--- config.mk ---
export PLATFORM = ihp-sg13g2
export DESIGN_NAME = stream_fifo
export DESIGN_NICKNAME = d
export VERILOG_FILES = /design/src/rtl/stream_fifo.sv
export SDC_FILE = /design/constraint.sdc
export NUM_CORES = 1
export LEC_CHECK = 0
export BUFFER_PORTS_ARGS = -buffer_cell sg13g2_buf_4
export CORE_UTILIZATION = 60
export DETAILED_ROUTE_END_ITERATION = 16
export PLACE_DENSITY = 0.9
export SYNTH_ARGS = -nofsm -noshare
export SYNTH_HDL_FRONTEND = slang
export SYNTH_SLANG_ARGS = --single-unit
--- constraint.sdc ---
create_clock -name clk -period 1.35 [get_ports clk]
set_input_delay 0.0675 -clock clk [delete_from_list [all_inputs] [get_ports clk]]
set_output_delay 0.0675 -clock clk [all_outputs]
set_load 0.01 [all_outputs]
--- src/rtl/stream_fifo.sv ---
// Single-clock first-word-fall-through stream FIFO with occupancy count and status flags.
// Optional peak-occupancy tracker enabled by defining STREAM_FIFO_PEAK_EN.
module stream_fifo #(
  parameter int DATA_WIDTH = 16,
  parameter int ADDR_WIDTH = 3,
  parameter int AFULL_LVL  = (1 << ADDR_WIDTH) - 2,
  parameter int AEMPTY_LVL = 2
) (
  input  logic                  clk,
  input  logic                  reset_n,
  input  logic                  clear,
  input  logic                  in_valid,
  input  logic [DATA_WIDTH-1:0] in_data,
  output logic                  in_ready,
  output logic                  out_valid,
  output logic [DATA_WIDTH-1:0] out_data,
  input  logic                  out_ready,
  output logic [ADDR_WIDTH:0]   fifo_count,
  output logic                  almost_full,
  output logic                  almost_empty,
  output logic                  overflow,
  output logic                  underflow
`ifdef STREAM_FIFO_PEAK_EN
  ,
  output logic [ADDR_WIDTH:0]   peak_count
`endif
);

  localparam int CW    = ADDR_WIDTH + 1;
  localparam int DEPTH = 1 << ADDR_WIDTH;

  localparam logic [ADDR_WIDTH:0]   LP_DEPTH  = CW'(DEPTH);
  localparam logic [ADDR_WIDTH:0]   LP_AFULL  = CW'(AFULL_LVL);
  localparam logic [ADDR_WIDTH:0]   LP_AEMPTY = CW'(AEMPTY_LVL);
  localparam logic [ADDR_WIDTH:0]   LP_CNT1   = CW'(1);
  localparam logic [ADDR_WIDTH-1:0] LP_PTR1   = ADDR_WIDTH'(1);

  logic [DATA_WIDTH-1:0] r_mem [DEPTH];
  logic [ADDR_WIDTH-1:0] r_wr_ptr;
  logic [ADDR_WIDTH-1:0] r_rd_ptr;
  logic [ADDR_WIDTH:0]   r_count;
  logic                  r_overflow;
  logic                  r_underflow;

  logic                  w_in_ready;
  logic                  w_out_valid;
  logic                  w_push;
  logic                  w_pop;
  logic [ADDR_WIDTH:0]   w_count_next;

  // Readiness comes only from the registered count, so a full FIFO refuses a
  // write even while it is being popped in the same cycle.
  assign w_in_ready  = (r_count < LP_DEPTH);
  assign w_out_valid = (r_count != '0);
  assign w_push      = in_valid && w_in_ready;
  assign w_pop       = out_ready && w_out_valid;

  always_comb begin
    w_count_next = r_count;
    if (clear) begin
      w_count_next = '0;
    end else begin
      unique case ({w_push, w_pop})
        2'b10:   w_count_next = r_count + LP_CNT1;
        2'b01:   w_count_next = r_count - LP_CNT1;
        default: w_count_next = r_count;
      endcase
    end
  end

  always_ff @(posedge clk or negedge reset_n) begin
    if (!reset_n) begin
      r_wr_ptr    <= '0;
      r_rd_ptr    <= '0;
      r_count     <= '0;
      r_overflow  <= 1'b0;
      r_underflow <= 1'b0;
    end else if (clear) begin
      r_wr_ptr    <= '0;
      r_rd_ptr    <= '0;
      r_count     <= '0;
      r_overflow  <= 1'b0;
      r_underflow <= 1'b0;
    end else begin
      if (w_push) r_wr_ptr <= r_wr_ptr + LP_PTR1;
      if (w_pop)  r_rd_ptr <= r_rd_ptr + LP_PTR1;
      r_count <= w_count_next;
      if (in_valid && !w_in_ready)  r_overflow  <= 1'b1;
      if (out_ready && !w_out_valid) r_underflow <= 1'b1;
    end
  end

  // Storage is deliberately left out of reset and clear.
  always_ff @(posedge clk) begin
    if (w_push && !clear) r_mem[r_wr_ptr] <= in_data;
  end

`ifdef STREAM_FIFO_PEAK_EN
  logic [ADDR_WIDTH:0] r_peak;

  always_ff @(posedge clk or negedge reset_n) begin
    if (!reset_n) begin
      r_peak <= '0;
    end else if (clear) begin
      r_peak <= '0;
    end else if (w_count_next > r_peak) begin
      r_peak <= w_count_next;
    end
  end

  assign peak_count = r_peak;
`endif

  assign in_ready     = w_in_ready;
  assign out_valid    = w_out_valid;
  assign out_data     = r_mem[r_rd_ptr];
  assign fifo_count   = r_count;
  assign almost_full  = (r_count >= LP_AFULL);
  assign almost_empty = (r_count <= LP_AEMPTY);
  assign overflow     = r_overflow;
  assign underflow    = r_underflow;

endmodule

==> results.py <==
metrics = {
    "place": {
        "dpl_cell_area_um2": 13300,
        "gp_congestion": 0.487,
        "dp_hpwl_um": 14300,
        "io_buffers": 46,
    },
    "sta": {
        "drv_fanout": 1,
        "timing.hold.ws_ns": 0.260,
        "period_share_pct": 96.5,
        "fmax_mhz": 768,
        "worst_pin_slew_ns": 0.233,
        "relSlewSlack_pct": 90.7,
        "finalHoldViolCount": 0,
        "setup_viol": 0,
        "rsz0062_at_grt": "yes",
        "skew_ns": 0.00472,
        "slew_violations": 0,
        "final.min_clock_period_ns": 1.30,
    },
    "yosys": {
        "synth_ff_type": "dfrbpq_1",
        "synth_common_cells": "dfrbpq_1, mux2_1, mux4_1",
        "netlist.area_leader.share_pct": 56.6,
        "synth.area.top_cells": "dfrbpq_1, mux2_1, mux4_1",
        "synthesis.area_um2": 12100,
        "synth.avg_cell_area_um2": 28.1,
        "synthDistinctLibCells": 32,
        "ys_warn_count": 1,
        "synth_seq_cells": 140,
        "synth_most_common_cell": "dfrbpq_1",
        "synth_cells": 432,
        "synth-seq-area-share_pct": 56.6,
        "yosys.area.top_type": "dfrbpq_1",
    },
    "power_and_ir_drop": {
        "fin_total_pwr_mw": 13.4,
        "irDropWorstVdd_v": 0.00825,
        "seqPwrFrac_pct": 49.9,
        "p_per_area_nw_per_um2": 864,
        "switching_power_mw": 2.42,
        "power.leakage_nw": 425,
        "pwr-share-clk_pct": 38.1,
        "combPwrFrac_pct": 12.0,
        "p_int_mw": 10.9,
        "p_sw_share_pct": 18.1,
    },
    "flow_run": {
        "maxCapViolCount": 0,
    },
    "global_route": {
        "grt.total_usage_pct": 10.3,
        "grt_pass1_vias": 4616,
        "grt_pass1_wl_um": 35200,
        "antenna_found_initial": 0,
        "grt_max_degree": 17,
        "gr-total-overflow": 0,
    },
    "setup_path": {
        "cp-start-kind": "register",
        "worstPathMaxFanout": 7,
        "end_kind": "output port",
        "cp.required_ns": 1.28,
        "critical_path_class": "reg2out",
        "cp.arrival_ns": 1.24,
    },
    "clocking": {
        "cts_made_buffers": 49,
        "clockBufferDepth": 3,
        "cts.sinks": 140,
        "insertion_delay_ns": 0.37,
        "cts_root_buf": "buf_8",
        "htreeDepth": 5,
        "clk_pin_slew_ns": 0.03,
        "cts_tree": "done",
    },
    "route": {
        "drc_errors": 0,
        "vias_per_cell": 6.08,
        "vias": 4133,
        "drt_wl_total_um": 22800,
        "wire_per_inst_um": 33.5,
        "drtPass1Iterations": 4,
        "drt_iter0_drc": 302,
        "ant_nets": 0,
    },
    "layout": {
        "drive_gt1_share_pct": 20.3,
        "area_growth_pct": 27.5,
        "fillers": 635,
        "fin_nets": 691,
        "design_area_um2": 15500,
        "num_antenna_cells": 0,
        "fin_util_pct": 78.1,
    },
    "floorplan": {
        "die_area_um2": 31400,
        "die_h_um": 177,
        "num_tap_cells": 0,
        "io_pins": 47,
        "rows": 37,
        "core_um2": 19800,
        "start_util_pct": 61.2,
        "die_x_um": 177,
    },
    "status": {
        "violations": "max-fanout violations",
        "run_status": "finished, violations left",
    },
    "hold_path": {
        "worstHoldPathType": "in2reg",
    },
}
critical path, cell delays in order (launching register included):
cell and delay (ns):
dfrbpq_2 0.19, buf_8 0.09, buf_16 0.09, mux4_1 0.24, mux2_2 0.17, buf_8 0.09
metrics by stage:
stage | setup TNS, ns | worst slack (ns) | std cells
finish | 0 | 0.0473 | 680
floorplan | 0 | 0.214 | 559
CTS | -0.171 | -0.0364 | 677
global route | -0.333 | -0.0447 | 680
detailed placement | 0 | 0.142 | 596
global placement | 0 | 0.157 | 596
worst paths after layout:
kind / start / to / slack (ns) / depth (start not counted)
min: clear / r_wr_ptr[2]$_DFFE_PN0P_ / 0.26 / 3
max in group asynchronous: reset_n / r_wr_ptr[0]$_DFFE_PN0P_ / 0.79 / 3
min reg2reg: overflow$_DFFE_PN0P_ / overflow$_DFFE_PN0P_ / 0.29 / 2
max: r_rd_ptr[2]$_DFFE_PN0P_ / out_data[15] / 0.05 / 5
max reg2reg: r_wr_ptr[1]$_DFFE_PN0P_ / r_mem[7][6]$_DFFE_PP_ / 0.09 / 5
min in group asynchronous: reset_n / r_rd_ptr[2]$_DFFE_PN0P_ / 0.29 / 2
sequential cells by signal, summed over array words and instances, names as in the netlist:
| register | cells |
|---|---|
| overflow | 1 |
| r_rd_ptr | 3 |
| fifo_count | 4 |
| underflow | 1 |
| r_mem | 128 |
| r_wr_ptr | 3 |
area by class of cell:
class	instances	area [um^2]	share of cell area, %
Sequential cell	140	6860	44.4
Multi-Input combinational cell	235	4500	29.1
Timing Repair Buffer	111	1570	10.2
Clock buffer	49	1500	9.73
Tie cell	128	929	6.01
Clock inverter	12	65.3	0.423
Inverter	5	27.2	0.176
placed cells by master, fill, tap and decap left out, types with 11 or more instances in the layout:
cell type      synthesis  routed
tiehi                  1     128
buf_8                 10      42
buf_2                  7      11
mux2_1               138     137
inv_1                  5      17
buf_16                 4      18
buf_1                 25      22
dlygate4sd3_1          0      20
dfrbpq_1             140     138
buf_4                  5      47
mux4_1                32      32
routing by layer:
layer	routed length, um	GRT usage, %	vias up
Metal4	1220	0.896	0
Metal1	-	-	2079
Metal3	8720	13.8	129
Metal2	12800	28.0	1925
Metal5	0	0	-
power groups by stage:
stage	sequential, mW	clock [mW]	combinational (mW)
after global routing	6.71	5.33	1.72
after CTS	6.66	5.11	1.56
final	6.67	5.09	1.60
after detailed placement	6.68	0	1.48
after floorplan	6.57	0	1.04
after global placement	6.64	0	1.43
cells by family after synthesis:
family                    count (synthesis)  share of synthesized area (%)
muxes                                   176                           31.7
other                                     1                         0.0599
buffers and inverters                    56                           6.29
DFF                                     140                           56.6
and+or+nand+nor                          41                           3.65
xor gates and xnor gates                  7                          0.838
AOI/OAI and AO/OA                        11                          0.883
timing repair:
action                                 4_1_cts  5_1_grt
setup buffers                                0        3
resized for setup                           14       22
endpoints found under the hold margin      141        0
hold buffers                                20        0
setup endpoints to repair                   16       51
(Power assumes the default switching activity.)
